$ cat src/rtl/score_overlay.sv
// Gatorga score keeper: counts alien_hit edges into a 4-digit BCD score and renders it as
// seven-segment digits in its own pixel layer. Optional macro SCORE_FLASH_EN flashes the digits yellow after each score change.
module score_overlay #(
  parameter logic signed [11:0] SCORE_X    = 12'sd16,
  parameter logic signed [11:0] SCORE_Y    = 12'sd16,
  parameter int                 DIGIT_W    = 16,
  parameter int                 DIGIT_H    = 28,
  parameter int                 SEG_T      = 4,
  parameter int                 DIGIT_GAP  = 6,
  parameter logic [15:0]        POINTS_BCD = 16'h0010
) (
  input  logic                pixel_clk,
  input  logic                rst,
  input  logic                fsync,
  input  logic                alien_hit,
  input  logic signed [11:0]  hpos,
  input  logic signed [11:0]  vpos,
  output logic [7:0]          pixel [0:2],
  output logic                active,
  output logic [15:0]         score_bcd,
  output logic                saturated
);

  localparam logic signed [11:0] W_S    = 12'(DIGIT_W);
  localparam logic signed [11:0] H_S    = 12'(DIGIT_H);
  localparam logic signed [11:0] T_S    = 12'(SEG_T);
  localparam logic signed [11:0] W_T_S  = 12'(DIGIT_W - SEG_T);
  localparam logic signed [11:0] H_T_S  = 12'(DIGIT_H - SEG_T);
  localparam logic signed [11:0] HALF_S = 12'(DIGIT_H / 2);
  localparam logic signed [11:0] G_LO_S = 12'((DIGIT_H - SEG_T) / 2);
  localparam logic signed [11:0] G_HI_S = 12'((DIGIT_H + SEG_T) / 2);
  localparam int                 PITCH  = DIGIT_W + DIGIT_GAP;

  typedef enum logic [1:0] {S_IDLE, S_ADD, S_COMMIT} state_e;

  state_e        state_q;
  logic [1:0]    dig_q;
  logic [15:0]   work_q;
  logic [15:0]   score_q;
  logic [15:0]   disp_q;
  logic          carry_q;
  logic          sat_q;
  logic          hit_prev_q;
  logic [3:0]    pending_q;
  logic [3:0]    pending_d;

  logic          hit_evt;
  logic          deq;
  logic          enq;
  logic [3:0]    work_dig;
  logic [3:0]    pts_dig;
  logic [4:0]    sum;
  logic [3:0]    sum_dig;
  logic          sum_carry;
  logic          lit;
  logic          yellow;

  assign score_bcd = score_q;
  assign saturated = sat_q;

  assign hit_evt = alien_hit && !hit_prev_q;
  assign deq     = (state_q == S_IDLE) && (pending_q != 4'd0) && !sat_q;
  // A simultaneous dequeue frees a slot, so a full queue still accepts that event.
  assign enq     = hit_evt && ((pending_q != 4'd15) || deq);

  always_comb begin
    pending_d = pending_q;
    if ((state_q == S_IDLE) && sat_q) begin
      pending_d = 4'd0;
    end else if (enq && !deq) begin
      pending_d = pending_q + 4'd1;
    end else if (deq && !enq) begin
      pending_d = pending_q - 4'd1;
    end
  end

  always_comb begin
    work_dig = work_q[{dig_q, 2'b00} +: 4];
    pts_dig  = POINTS_BCD[{dig_q, 2'b00} +: 4];
    sum      = {1'b0, work_dig} + {1'b0, pts_dig} + {4'd0, carry_q};
    if (sum > 5'd9) begin
      sum_dig   = 4'(sum - 5'd10);
      sum_carry = 1'b1;
    end else begin
      sum_dig   = sum[3:0];
      sum_carry = 1'b0;
    end
  end

  always_ff @(posedge pixel_clk or posedge rst) begin
    if (rst) begin
      state_q    <= S_IDLE;
      dig_q      <= 2'd0;
      work_q     <= 16'h0000;
      score_q    <= 16'h0000;
      disp_q     <= 16'h0000;
      carry_q    <= 1'b0;
      sat_q      <= 1'b0;
      hit_prev_q <= 1'b0;
      pending_q  <= 4'd0;
    end else begin
      hit_prev_q <= alien_hit;
      pending_q  <= pending_d;
      if (fsync) begin
        disp_q <= score_q;
      end
      case (state_q)
        S_IDLE: begin
          if (deq) begin
            state_q <= S_ADD;
            dig_q   <= 2'd0;
            work_q  <= score_q;
            carry_q <= 1'b0;
          end
        end
        S_ADD: begin
          work_q[{dig_q, 2'b00} +: 4] <= sum_dig;
          carry_q <= sum_carry;
          dig_q   <= dig_q + 2'd1;
          if (dig_q == 2'd3) begin
            state_q <= S_COMMIT;
          end
        end
        S_COMMIT: begin
          // A carry out of the top digit means the true score passed 9999.
          if (carry_q) begin
            score_q <= 16'h9999;
            sat_q   <= 1'b1;
          end else begin
            score_q <= work_q;
          end
          state_q <= S_IDLE;
        end
        default: state_q <= S_IDLE;
      endcase
    end
  end

`ifdef SCORE_FLASH_EN
  logic [5:0] flash_q;

  always_ff @(posedge pixel_clk or posedge rst) begin
    if (rst) begin
      flash_q <= 6'd0;
    end else if (state_q == S_COMMIT) begin
      flash_q <= 6'd32;
    end else if (fsync && (flash_q != 6'd0)) begin
      flash_q <= flash_q - 6'd1;
    end
  end

  assign yellow = (flash_q != 6'd0) && flash_q[2];
`else
  assign yellow = 1'b0;
`endif

  function automatic logic digit_lit(input logic [3:0]         v,
                                     input logic signed [11:0] lx,
                                     input logic signed [11:0] ly);
    logic [6:0] seg;
    logic [6:0] pat;
    logic       upper;
    upper  = ly < HALF_S;
    // Bit order a,b,c,d,e,f,g from MSB to LSB.
    seg[6] = ly < T_S;
    seg[5] = (lx >= W_T_S) && upper;
    seg[4] = (lx >= W_T_S) && !upper;
    seg[3] = ly >= H_T_S;
    seg[2] = (lx < T_S) && !upper;
    seg[1] = (lx < T_S) && upper;
    seg[0] = (ly >= G_LO_S) && (ly < G_HI_S);
    case (v)
      4'd0:    pat = 7'b1111110;
      4'd1:    pat = 7'b0110000;
      4'd2:    pat = 7'b1101101;
      4'd3:    pat = 7'b1111001;
      4'd4:    pat = 7'b0110011;
      4'd5:    pat = 7'b1011011;
      4'd6:    pat = 7'b1011111;
      4'd7:    pat = 7'b1110000;
      4'd8:    pat = 7'b1111111;
      4'd9:    pat = 7'b1111011;
      default: pat = 7'b0000000;
    endcase
    return (lx >= 0) && (lx < W_S) && (ly >= 0) && (ly < H_S) && (|(seg & pat));
  endfunction

  always_comb begin
    lit = 1'b0;
    for (int k = 0; k < 4; k++) begin
      lit = lit | digit_lit(disp_q[4*k +: 4],
                            hpos - (SCORE_X + 12'((3 - k) * PITCH)),
                            vpos - SCORE_Y);
    end
  end

  always_comb begin
    active   = lit;
    pixel[0] = (lit && !yellow) ? 8'hFF : 8'h00;
    pixel[1] = lit ? 8'hFF : 8'h00;
    pixel[2] = lit ? 8'hFF : 8'h00;
  end

endmodule

$ cat config.mk
export PLATFORM = ihp-sg13g2
export DESIGN_NAME = score_overlay
export DESIGN_NICKNAME = d
export VERILOG_FILES = /design/src/rtl/score_overlay.sv
export SDC_FILE = /design/constraint.sdc
export NUM_CORES = 1
export LEC_CHECK = 0
export ABC_CLOCK_PERIOD_IN_PS = 2800
export BUFFER_PORTS_ARGS = -buffer_cell sg13g2_buf_4
export CORE_MARGIN = 24
export CORE_UTILIZATION = 60
export DETAILED_ROUTE_END_ITERATION = 16
export GPL_TIMING_DRIVEN = 0
export PLACE_DENSITY = 0.85
export SYNTH_ARGS = -nofsm -noshare
export SYNTH_HDL_FRONTEND = slang
export SYNTH_SLANG_ARGS = --single-unit
$ cat constraint.sdc
create_clock -name pixel_clk -period 2.8 [get_ports pixel_clk]
set_input_delay 0.14 -clock pixel_clk [delete_from_list [all_inputs] [get_ports pixel_clk]]
set_output_delay 0.14 -clock pixel_clk [all_outputs]
set_load 0.02 [all_outputs]
$ cat ihp-sg13g2_excerpts/config.mk
# Excerpt of ihp-sg13g2/config.mk
# A value set with ?= is a default, which the design's own settings replace.
export DONT_USE_CELLS += \
sg13g2_lgcp_1 \
sg13g2_sighold \
sg13g2_slgcp_1 \
sg13g2_dfrbp_2
export CORE_MARGIN ?= 17.5
export PLACE_DENSITY ?= 0.65
export MIN_ROUTING_LAYER    ?= Metal2
export MAX_ROUTING_LAYER    ?= Metal5
$ cat ihp-sg13g2_excerpts/tech.lef
# Excerpt of ihp-sg13g2/lef/sg13g2_tech.lef
LAYER Metal2
  TYPE ROUTING ;
  DIRECTION VERTICAL ;
  PITCH 0.48 ;
  WIDTH 0.20 ;
END Metal2
LAYER Metal3
  TYPE ROUTING ;
  DIRECTION HORIZONTAL ;
  PITCH 0.42 ;
  WIDTH 0.20 ;
END Metal3
LAYER Metal4
  TYPE ROUTING ;
  DIRECTION VERTICAL ;
  PITCH 0.48 ;
  WIDTH 0.20 ;
END Metal4
LAYER Metal5
  TYPE ROUTING ;
  DIRECTION HORIZONTAL ;
  PITCH 0.42 ;
  WIDTH 0.20 ;
END Metal5
# Excerpt of ihp-sg13g2/lef/sg13g2_stdcell.lef
SITE CoreSite
  CLASS CORE ;
  SIZE 0.48 BY 3.78 ;
END CoreSite
$ cat ihp-sg13g2_excerpts/setRC.tcl
# Excerpt of ihp-sg13g2/setRC.tcl
# kohm/um and pF/um, for estimates until the routed wires are extracted.
set_layer_rc -layer Metal2 -resistance 2.53519E-03 -capacitance 1.69121E-04
set_layer_rc -layer Metal3 -resistance 1.54329E-03 -capacitance 1.82832E-04
set_layer_rc -layer Metal4 -resistance 6.31424E-04 -capacitance 1.66454E-04
set_layer_rc -layer Metal5 -resistance 6.84051E-04 -capacitance 8.57431E-05
set_wire_rc -signal -resistance 2.07259E-03 -capacitance 1.73072E-04
set_wire_rc -clock -resistance 2.48603E-03 -capacitance 1.44812E-04
$ cat ihp-sg13g2_excerpts/cells.lib
/* An excerpt, not the whole library; the values are those that the flow read. It holds, for a
   selection of cell families, the type with the most total area after synthesis of run 1. It also
   covers part of the worst setup path after synthesis of run 1. Delay tables are given for some
   arcs of that path, cut to the rows and columns near its slews and loads. Where several tables fit
   an arc's edges, the slowest sets its delay; tables that set no delay on this path are left out.
   Everything else is left out. */
/* ihp-sg13g2/lib/sg13g2_stdcell_typ_1p20V_25C.lib */
library (sg13g2_stdcell_typ_1p20V_25C) {
  delay_model : table_lookup;
  capacitive_load_unit (1,pf);
  leakage_power_unit : "1pW";
  time_unit : "1ns";
  voltage_unit : "1V";
  nom_temperature : 25;
  nom_voltage : 1.2;
  operating_conditions (sg13g2_stdcell_typ_1p20V_25C) {
    process : 1;
    temperature : 25;
    voltage : 1.2;
  }
  lu_table_template (TIMING_DELAY_7x7ds1) {
    variable_1 : input_net_transition;
    variable_2 : total_output_net_capacitance;
  }
  cell (sg13g2_a21o_1) {
    area : 12.7008;
    pin (X) {
      direction : "output";
      function : "((A1*A2)+B1)";
      max_capacitance : 0.3;
      timing () {
        related_pin : "A1";
        timing_sense : positive_unate;
        timing_type : combinational;
        when : "!B1";
        cell_rise (TIMING_DELAY_7x7ds1) {
          index_1 ("0.0186, 0.0966");
          index_2 ("0.001, 0.0234");
          values ( \
            "0.0807687, 0.15146", \
            "0.116643, 0.187459" \
          );
        }
      }
    }
    pin (A1) {
      direction : "input";
      capacitance : 0.00271758;
    }
    pin (A2) {
      direction : "input";
      capacitance : 0.00280734;
    }
    pin (B1) {
      direction : "input";
      capacitance : 0.00263163;
    }
  }
  cell (sg13g2_and4_1) {
    area : 14.5152;
    pin (X) {
      direction : "output";
      function : "(A*B*C*D)";
      max_capacitance : 0.3;
      timing () {
        related_pin : "B";
        timing_sense : positive_unate;
        timing_type : combinational;
        cell_rise (TIMING_DELAY_7x7ds1) {
          index_1 ("0.0186, 0.0966");
          index_2 ("0.001, 0.0234");
          values ( \
            "0.127583, 0.210797", \
            "0.157046, 0.240545" \
          );
        }
      }
    }
    pin (A) {
      direction : "input";
      capacitance : 0.00236977;
    }
    pin (B) {
      direction : "input";
      capacitance : 0.00249579;
    }
    pin (C) {
      direction : "input";
      capacitance : 0.00249119;
    }
    pin (D) {
      direction : "input";
      capacitance : 0.00249915;
    }
  }
  cell (sg13g2_buf_1) {
    area : 7.2576;
    cell_leakage_power : 110.317;
    pin (X) {
      direction : "output";
      function : "A";
      max_capacitance : 0.3;
      timing () {
        related_pin : "A";
        timing_sense : positive_unate;
        timing_type : combinational;
        cell_fall (TIMING_DELAY_7x7ds1) {
          index_1 ("0.174, 0.3294, 0.6408");
          index_2 ("0.001, 0.0234");
          values ( \
            "0.105421, 0.163464", \
            "0.132725, 0.194589", \
            "0.16867, 0.237272" \
          );
        }
      }
    }
    pin (A) {
      direction : "input";
      capacitance : 0.00226339;
    }
  }
  cell (sg13g2_dfrbpq_1) {
    area : 48.9888;
    cell_leakage_power : 510.516;
    pin (Q) {
      direction : "output";
      function : "IQ";
      max_capacitance : 0.3;
    }
    pin (CLK) {
      direction : "input";
      capacitance : 0.00276968;
    }
    pin (D) {
      direction : "input";
      capacitance : 0.00141962;
    }
    pin (RESET_B) {
      direction : "input";
      capacitance : 0.00508666;
    }
    ff (IQ,IQN) {
      clear : "RESET_B'";
      clocked_on : "CLK";
      next_state : "D";
    }
  }
  cell (sg13g2_nand2_1) {
    area : 7.2576;
    cell_leakage_power : 81.2456;
    pin (Y) {
      direction : "output";
      function : "!(A*B)";
      max_capacitance : 0.3;
    }
    pin (A) {
      direction : "input";
      capacitance : 0.00288593;
    }
    pin (B) {
      direction : "input";
      capacitance : 0.00297812;
    }
  }
  cell (sg13g2_nor4_2) {
    area : 21.7728;
    pin (Y) {
      direction : "output";
      function : "!(A+B+C+D)";
      max_capacitance : 0.6;
      timing () {
        related_pin : "A";
        timing_sense : negative_unate;
        timing_type : combinational;
        cell_rise (TIMING_DELAY_7x7ds1) {
          index_1 ("0.0186, 0.0966");
          index_2 ("0.001, 0.0468");
          values ( \
            "0.111204, 0.386114", \
            "0.13666, 0.41212" \
          );
        }
      }
    }
    pin (A) {
      direction : "input";
      capacitance : 0.00575888;
    }
    pin (B) {
      direction : "input";
      capacitance : 0.00571716;
    }
    pin (C) {
      direction : "input";
      capacitance : 0.00567206;
    }
    pin (D) {
      direction : "input";
      capacitance : 0.00553397;
    }
  }
  cell (sg13g2_o21ai_1) {
    area : 9.072;
    cell_leakage_power : 126.64;
    pin (Y) {
      direction : "output";
      function : "!((A1+A2)*B1)";
      max_capacitance : 0.3;
    }
    pin (A1) {
      direction : "input";
      capacitance : 0.00337155;
    }
    pin (A2) {
      direction : "input";
      capacitance : 0.0033406;
    }
    pin (B1) {
      direction : "input";
      capacitance : 0.00320963;
    }
  }
}
[Yosys cells after proc, flatten, opt, wreduce, memory -nomap -nowiden]
Memories as Yosys holds them, arrays and structs flattened.
Index checks and enable logic that the tools add are counted.
Operators by class
  add/subtract/negate cells: 12
  $lt $le $gt $ge: 24
  equal/unequal tests: 6
  shift operators: 4
  muxes and demuxes: 17
  bitwise logic cells: 7
  reductions and logical operators: 57
Operators with widths (count)
  < comparator 12 x 6 -> 1 bit, second input constant: 6
  greater-or-equal comparator 12 x 1 -> 1 bit, second input constant: 5
  greater-or-equal comparator 12 x 5 -> 1 bit, second input constant: 5
  < comparator 12 x 4 -> 1 bit, second input constant: 5
  logical AND 1 bit: 40
  2-to-1 mux 16 bit: 2
  case mux 16 bit (2 select lines): 1
  AND 7 bit: 4
  OR reduction 7 bit: 4
  subtractor 12 x 6 -> 12 bit, second input constant: 2
  subtractor 12 x 7 -> 12 bit, second input constant: 2
  bitwise mux 16 bit: 1
  2-to-1 mux 4 bit: 4
  variable shift 4 x 6 -> 16 bit, first input constant: 1
  variable part select 16 x 5 -> 4 bit: 1
  variable part select 16 x 5 -> 4 bit, first input constant: 1
  variable part select 4 x 6 -> 16 bit: 1
  greater-or-equal comparator 12 x 6 -> 1 bit, second input constant: 1
  < comparator 12 x 5 -> 1 bit, second input constant: 1
  subtractor 12 x 8 -> 12 bit, second input constant: 1
  2-to-1 mux 8 bit: 1
  case mux 2 bit (2 select lines): 2
  2-to-1 mux 2 bit: 3
  negator 4 -> 6 bit: 1
  other kinds (21): 32
Storage, ports and cells
  flip-flop bits (word level): 59
  ROM bits: 448
  input bits: 28
  output and inout port bits: 42
  memories kept: 4
Memories
  (no name shown): depth 16, bits a word 7, rd ports 1, clocked after memory_dff 0, wr ports 0, line 172  | case (v)
  (no name shown): depth 16, bits a word 7, rd ports 1, clocked after memory_dff 0, wr ports 0, line 172
  (no name shown): depth 16, bits a word 7, rd ports 1, clocked after memory_dff 0, wr ports 0, line 172
  (no name shown): depth 16, bits a word 7, rd ports 1, clocked after memory_dff 0, wr ports 0, line 172

[Longest topological paths before layout]
Gate-level depths: netlist of run 1.
  depth after elaboration: 11
  gate-level depth with buffers: 11
  depth with buffers taken out: 8

[Worst setup path after synthesis of run 1]
Ideal clock, no wire load.
  kind: input -> output
  from: in vpos[4]
  to: out pixel[0] (netlist name)
  arrival: 1847 ps
  required time: 2660 ps
  setup slack: 813 ps
  stages on the path: 11
  buffers on the path: 3
  cells stage by stage: buf_8 -> nor4_2 -> and3_1 -> buf_2 -> a21o_1 -> nand4_1 -> a22oi_1 -> and4_1 -> a21o_1 -> nand3_1 -> buf_1
RTL lines
  from (decl): line 17  | input logic signed [11:0] vpos,
  to (decl): line 18  | output logic [7:0] pixel [0:2],

[Use of the excerpt's cells after synthesis of run 1]
Instances and area
  dfrbpq_1: count 59, total area 2890.3 µm²
  o21ai_1: count 59, total area 535.2 µm²
  buf_1: count 57, total area 413.7 µm²
  nand2_1: count 53, total area 384.7 µm²
  a21o_1: count 11, total area 139.7 µm²
  nor4_2: count 2, total area 43.5 µm²
  and4_1: count 1, total area 14.5 µm²
  types not in the excerpt (30): count 298, total area 3023.6 µm²
  all cells: count 540, total area 7445.3 µm²

[Worst setup path after synthesis of run 1, arc by arc]
Ideal clock, no wire load.
Launch
  kind: input -> output
  input arrival: 0.1400 ns
Arcs
  buf_8: pins A->X, edges fall->fall, slew at the input 0.0000 ns, output load 0.0231 pF, arc delay 0.0619 ns, arrival at the output 0.2019 ns
  nor4_2: pins A->Y, edges fall->rise, slew at the input 0.0236 ns, output load 0.0116 pF, arc delay 0.1765 ns, arrival at the output 0.3784 ns
  and3_1: pins C->X, edges rise->rise, slew at the input 0.1579 ns, output load 0.0027 pF, arc delay 0.1542 ns, arrival at the output 0.5326 ns
  buf_2: pins A->X, edges rise->rise, slew at the input 0.0350 ns, output load 0.0174 pF, arc delay 0.0891 ns, arrival at the output 0.6217 ns
  a21o_1: pins B1->X, edges rise->rise, slew at the input 0.0473 ns, output load 0.0099 pF, arc delay 0.0919 ns, arrival at the output 0.7136 ns
  nand4_1: pins B->Y, edges rise->fall, slew at the input 0.0566 ns, output load 0.0030 pF, arc delay 0.0996 ns, arrival at the output 0.8132 ns
  a22oi_1: pins B2->Y, edges fall->rise, slew at the input 0.0785 ns, output load 0.0025 pF, arc delay 0.0797 ns, arrival at the output 0.8929 ns
  and4_1: pins B->X, edges rise->rise, slew at the input 0.0632 ns, output load 0.0027 pF, arc delay 0.1508 ns, arrival at the output 1.0437 ns
  a21o_1: pins A1->X, edges rise->rise, slew at the input 0.0382 ns, output load 0.0029 pF, arc delay 0.0958 ns, arrival at the output 1.1395 ns
  nand3_1: pins A->Y, edges rise->fall, slew at the input 0.0293 ns, output load 0.0736 pF, arc delay 0.4846 ns, arrival at the output 1.6241 ns
  buf_1: pins A->X, edges fall->fall, slew at the input 0.6077 ns, output load 0.0200 pF, arc delay 0.2224 ns, arrival at the output 1.8466 ns
At the end point
  arrival: 1.8466 ns
  required time: 2.6600 ns
  setup slack: 0.8134 ns

==> results.cfg, run 1 <==
[status]
status = finished with violations
violations = fanout limit

[flow_run]
maxCapViolCount = 0

[setup_path]
critPathBufInv = 6
path_class = flip-flop to primary output
path_cells = buf_1, buf_1, a21oi_1, nand2b_1, nand3_1, nand4_1, a22oi_1, and4_1, a21o_1, nand3_1, buf_1, buf_1, buf_1, buf_4
crit_required_ns = 2.66
critPathTopFamily = buffers and inverters
r2r_end = work_q[2]
startpoint_type = flip-flop
reg2reg_setup_slack_ns = 1.06
r2r_start = pending_q[0]
critical_path.endpoint_type = primary output
cpPeakStageDelay_ns = 0.19
cpMostUsedCell = buf_1
cp_max_fo = 8
reg2reg_depth = 10
slowest_stage = dfrbpq_1
arrival_ns = 2.08

[finish]
multi_input_area_um2 = 3840
final_common_cell = buf_1
seq_area_um2 = 2890
layout_common_cells = buf_1, buf_4, o21ai_1, dfrbpq_1, nand2_1
drive_above_1_share = 0.144
fin_nets = 687
nFillCells = 506
final_cell_count_no_fill = 662
diodes = 0
areaGrowthSynthToFinish_pct = 21.3

[logic_synthesis]
synth.area.top_cells = dfrbpq_1, o21ai_1, buf_1, nand2_1, a21oi_1
yosysSeqAreaShare = 0.388
synth_comb_area_leader = simple AND/OR/NAND/NOR gates
synth-seq-cells = 59
yosys.area.top_type = dfrbpq_1
synth.area.mux_share = 0.0402
synth_cell_types = 37
synth_area_per_cell_um2 = 13.8
syn_area_um2 = 7450
synthFlopType = dfrbpq_1
synth_compound_area_frac = 0.192
syn_nets = 568
yosysTopAreaCellShare = 0.388
synthSimpleGateAreaFrac = 0.267
synth_xor_area_frac = 0.0175
ys_warn_count = 1
netlist_instances = 540

[detailed_routing]
routedLengthmetal2_mm = 8.44
wl_mm = 16.8
drc = 0
routed-via-count = 4476
drt-initial-drc-count = 431
wl_metal4_mm = 1.28
wl_per_cell_um = 25.4
ant_nets = 0
wl_metal3_mm = 7.12
avgViaCountPerCell = 6.76
first_pass_iters = 5

[floorplanning]
dieArea_um2 = 25400
floorplan.initialDensity = 0.632
ios = 70
die_h_um = 159
well_tap_count = 0
fp.dieW_um = 159
rows = 28
core_region_area_um2 = 11800

[timing]
finalSetupViolCount = 0
fin_skew_ns = 0.00553
drv_fanout = 1
fmax_ghz = 0.451
hold_slack_ns = 0.163
layout_min_cycle_time_ns = 2.22
finalCritPeriodShare = 0.791
fin_ws_ns = 0.584
rsz0062_at_grt = no
setup_tns_ns = 0
tightest_slew_ns = 0.349
relSlewSlack = 0.861
hold_viol_final = 0
final-max-slew-violation-count = 0

[placed_design]
place_congestion = 0.591
port_buffers = 60
pre_cts_slack_ns = 0.637
dp.cells = 639
dpl.hpwl_mm = 13.2

[clocking]
htree_levels = 4
tritoncts = done
cts-buffers-inserted = 17
clkTransAtPathRegs_ns = 0.03
root_buffer = buf_4
clk-insertion-delay-late_ns = 0.33
cts_setup_buffers = 0
clock-sinks = 59
ctsResizeCount = 0
clockBufferDepth = 2

[global_routing]
grt_pass1_wl_mm = 26.9
grt_max_degree = 17
antenna_found_initial = 0
grt_pass1_vias = 4134
grt-ovfl-total = 0
grt_use_total = 0.0903

[min_path]
hold_end = disp_q[2]
min_delay_path_depth = 2
hp-class = input pin to flip-flop
min_from = fsync

[pwr]
peakVddDrop_v = 0.00901
power_density_nw_per_um2 = 413
p_leak_nw = 242
-- layout make-up --
cell class                 count  area share
buffer                        64      0.0576
clock buffer                  17      0.0434
clock inverter                 5     0.00301
inverter                      35      0.0211
multi-input combinational    382       0.426
sequential                    59       0.320
timing repair buffer         100       0.130
-- cells by family after synthesis --
kind of cell	count (synthesis)
AND/OR/NAND/NOR	219
buffers and inverters	99
multiplexers	12
flip-flops	59
AO/OA/AOI/OAI	142
XOR/XNOR	9
-- worst max path at each step --
| stage | from | end | slack, ns | cells past startpoint |
|---|---|---|---|---|
| after floorplan | vpos[4] | pixel[0] | 0.81 | 11 |
| after global placement | vpos[6] | pixel[18] | 0.58 | 11 |
| after detailed placement | vpos[6] | pixel[5] | 0.64 | 15 |
| after CTS | disp_q[10] | pixel[7] | 0.58 | 14 |
| after global routing | disp_q[10] | pixel[2] | 0.34 | 14 |
| final | disp_q[10] | pixel[17] | 0.58 | 14 |
-- timing repair --
action,in CTS,in global routing
hold buffers,1,0
endpoints found under the setup margin,0,0
endpoints found under the hold margin,1,0
-- worst reg2reg max path: cells and delay by family, from the launching register on --
family / cells / stage delay, ns
buffers and inverters: 6 / 0.94
and+or+nand+nor: 2 / 0.31
AOI/OAI and AO/OA: 2 / 0.19
DFF: 1 / 0.17
-- synthesized netlist by cell type, types with 10 or more instances --
cell      instances
nand3_1          12
a21oi_1          36
inv_1            35
dfrbpq_1         59
nand2_1          53
a21o_1           11
nor2b_1          10
nand2b_1         28
nor3_1           26
buf_1            57
o21ai_1          59
a22oi_1          26
nor2_1           30
-- per-layer routing --
layer | vias to the layer above | part of all wire | global-route usage
Metal1 | 2146 | - | -
Metal2 | 2072 | 0.50 | 0.242
Metal3 | 258 | 0.42 | 0.127
Metal4 | 0 | 0.076 | 0.00543
Metal5 | - | 0 | 0
-- where the power goes --
| part | switching, W | internal (W) |
|---|---|---|
| Clock | 0.000239 | 0.000435 |
| Combinational | 0.000759 | 0.000565 |
| Sequential | 0.000167 | 0.00156 |
-- registers in the layout (all words and copies together) (netlist names) --
| register | flops |
|---|---|
| hit_prev_q | 1 |
| dig_q | 2 |
| score_bcd | 16 |
| saturated | 1 |
| state_q | 2 |
| disp_q | 16 |
| work_q | 16 |
| pending_q | 4 |
| carry_q | 1 |
-- through the flow --
| stage | power, W | util | cell area [um^2] |
|---|---|---|---|
| final | 0.00373 | 0.767 | 9040 |
| after global routing | 0.00393 | 0.767 | 9040 |
| after CTS | 0.00371 | 0.767 | 9040 |
| after detailed placement | 0.00302 | 0.730 | 8600 |
| after global placement | 0.00293 | 0.706 | 8320 |
| after floorplan | 0.00259 | - | 7450 |
Power figures use the tool's default switching activity.
==> run 2, diff against run 1 <==
==> config.mk (replaced) <==
export PLATFORM = ihp-sg13g2
export DESIGN_NAME = score_overlay
export DESIGN_NICKNAME = d
export VERILOG_FILES = /design/src/rtl/score_overlay.sv
export SDC_FILE = /design/constraint.sdc
export NUM_CORES = 1
export LEC_CHECK = 0
export ABC_AREA = 1
export ABC_CLOCK_PERIOD_IN_PS = 1900
export BUFFER_PORTS_ARGS = -buffer_cell sg13g2_buf_4
export CORE_MARGIN = 24
export CORE_UTILIZATION = 52
export DETAILED_ROUTE_END_ITERATION = 16
export GPL_TIMING_DRIVEN = 0
export PLACE_DENSITY = 0.78
export SYNTH_ARGS = -nofsm -noshare
export SYNTH_HDL_FRONTEND = slang
export SYNTH_SLANG_ARGS = --single-unit
==> constraint.sdc (replaced) <==
create_clock -name pixel_clk -period 1.9 [get_ports pixel_clk]
set_input_delay 0.095 -clock pixel_clk [delete_from_list [all_inputs] [get_ports pixel_clk]]
set_output_delay 0.095 -clock pixel_clk [all_outputs]
set_load 0.02 [all_outputs]
==> results.cfg, run 2 <==
[clocking]
clockBufferDepth = 2
clk-insertion-delay-late_ns = 0.33
root_buffer = buf_4
clock-sinks = 59
htree_levels = 4
clkTransAtPathRegs_ns = 0.03
tritoncts = done
cts-buffers-inserted = 17

[setup_path]
slowest_stage = nand3_1
cpPeakStageDelay_ns = 0.15
crit_end = pixel[6]
cp_max_fo = 8
arrival_ns = 1.81
r2r_start = dig_q[0]
path_class = input pin to primary output
worstSetupStartpoint = vpos[5]
crit_required_ns = 1.80
path_cells = buf_4, nor2_2, nand3_1, xnor2_1, nor2_2, nand2_2, nand2_2, nand3_1, buf_4, nand2_2, buf_8, inv_4, nand2_2, nand3_1, nor2b_2, nand2_2, nand2_2, nand2_2, nor2_2, nor2b_2, buf_4, buf_1, buf_4
cpMostUsedCell = nand2_2
reg2reg_depth = 13
reg2reg_setup_slack_ns = 0.09
r2r_end = work_q[6]
startpoint_type = input pin
critical_path.endpoint_type = primary output

[floorplanning]
die_h_um = 166
ios = 70
rows = 30
floorplan.initialDensity = 0.543
core_region_area_um2 = 13300
fp.dieW_um = 166
dieArea_um2 = 27500
well_tap_count = 0

[timing]
drv_fanout = 1
final-max-slew-violation-count = 0
hold_viol_final = 0
rsz0062_at_grt = yes
tightest_slew_ns = 0.331
finalSetupViolCount = 1
fmax_ghz = 0.526
relSlewSlack = 0.868
layout_min_cycle_time_ns = 1.90
fin_skew_ns = 0.00412
hold_slack_ns = 0.121
finalCritPeriodShare = 1.00
fin_ws_ns = -0.00221

[pwr]
intPower_w = 0.00391
peakVddDrop_v = 0.0103
p_clk_frac = 0.167
comb_power_share = 0.379
power_density_nw_per_um2 = 637
power.switching_w = 0.00204
p_leak_nw = 321
pwr-share-seq = 0.454
p_sw_frac = 0.342

[finish]
fin_nets = 729
final_cell_area_um2 = 9330
diodes = 0
drive_above_1_share = 0.243
final_common_cell = inv_1
layout_common_cells = inv_1, nand2_1, o21ai_1
areaGrowthSynthToFinish_pct = 29.0

[min_path]
hp-class = input pin to async pin

[logic_synthesis]
syn_area_um2 = 7240
syn_nets = 604
netlist_instances = 576
ys_warn_count = 1
synthFlopType = dfrbpq_1
yosysSeqAreaShare = 0.399
synth_common_cells = nand2_1, inv_1, o21ai_1, dfrbpq_1, a21oi_1
synth_area_per_cell_um2 = 12.6
yosys.area.top_type = dfrbpq_1
synth.area.top_cells = dfrbpq_1, nand2_1, o21ai_1, inv_1, a21oi_1
synth_cell_types = 31
post-synth-top-count-cell = nand2_1
yosysTopAreaCellShare = 0.399
synth-seq-cells = 59

[detailed_routing]
routed-via-count = 4239
wl_per_cell_um = 23.3
ant_nets = 0
first_pass_iters = 5
drt-initial-drc-count = 324
avgViaCountPerCell = 6.02
wl_mm = 16.4
drc = 0

[global_routing]
grt_max_degree = 17
grt-ovfl-total = 0
antenna_found_initial = 0
grt_pass1_vias = 4069
grt_use_total = 0.0798
grt_pass1_wl_mm = 25.7

[placed_design]
dpl.hpwl_mm = 12.5
port_buffers = 65
placed_area_um2 = 8360
place_congestion = 0.575

[status]
status = finished with violations
violations = fanout limit, setup timing

[flow_run]
maxCapViolCount = 0
-- run 2: per-stage QoR --
| stage | TNS (ns) | cells | worst slack [ns] | total power (W) | util |
|---|---|---|---|---|---|
| finish | -0.00221 | 704 | -0.00221 | 0.00595 | 0.700 |
| global route | -3.43 | 704 | -0.166 | 0.00633 | 0.700 |
| CTS | -0.0361 | 696 | -0.00701 | 0.00587 | 0.679 |
| detailed placement | -4.88 | 666 | -0.306 | 0.00483 | 0.627 |
| global placement | -1.38 | 641 | -0.0581 | 0.00472 | 0.613 |
| floorplan | 0 | 576 | 0.193 | 0.00413 | - |
-- run 2: cell type report --
| type | instances | area [um^2] |
|---|---|---|
| buffer | 38 | 337 |
| clock buffer | 17 | 392 |
| clock inverter | 5 | 27.2 |
| fill | 652 | 4000 |
| inverter | 89 | 508 |
| multi-input combinational | 389 | 3680 |
| sequential | 59 | 2900 |
| timing repair buffer | 107 | 1490 |
-- run 2: what timing repair did --
action                     4_1_cts  5_1_grt
setup buffers                    6        9
hold endpoints to repair         3        0
setup endpoints to repair       25       30
resized for setup               35       41
pin swaps                        8       13
hold buffers                     2        0
-- run 2: metal layers --
metal   vias to the layer above  wire [um]  track usage
Metal1                     2169          -            -
Metal2                     1881       8540        0.204
Metal3                      183       6880        0.122
Metal4                        6        946      0.00207
Metal5                        -         28            0
-- run 2: power groups by stage --
stage	Sequential, W	Clock (W)	Combinational [W]
after CTS	0.00268	0.00102	0.00218
after global routing	0.00275	0.00108	0.00251
after detailed placement	0.00269	0	0.00214
after global placement	0.00268	0	0.00204
final	0.00270	0.000996	0.00225
after floorplan	0.00268	0	0.00145
-- run 2: worst min path at each step --
| stage | start | to | slack (ns) | cells after the start |
|---|---|---|---|---|
| after floorplan | alien_hit | hit_prev_q | 0.13 | 0 |
| after global placement | alien_hit | hit_prev_q | 0.19 | 1 |
| after detailed placement | alien_hit | hit_prev_q | 0.19 | 1 |
| after CTS | rst | work_q[12] | 0.10 | 3 |
| after global routing | rst | work_q[12] | 0.11 | 3 |
| final | rst | work_q[12] | 0.12 | 3 |
-- run 2: cell families (layout without fill, tap and decap cells) --
logic type                count (synthesis)  after routing  synth area share
and+or+nand+nor                         229            229             0.269
AOI/OAI and AO/OA                       148            148             0.199
buffers and inverters                   128            256             0.109
DFF                                      59             59             0.399
xor gates and xnor gates                 12             12            0.0241
-- run 2: worst max-delay path, delay by kind of cell --
family | cells | cell delay (ns)
XOR/XNOR | 1 | 0.14
AND/OR/NAND/NOR | 15 | 0.92
buffers and inverters | 7 | 0.62
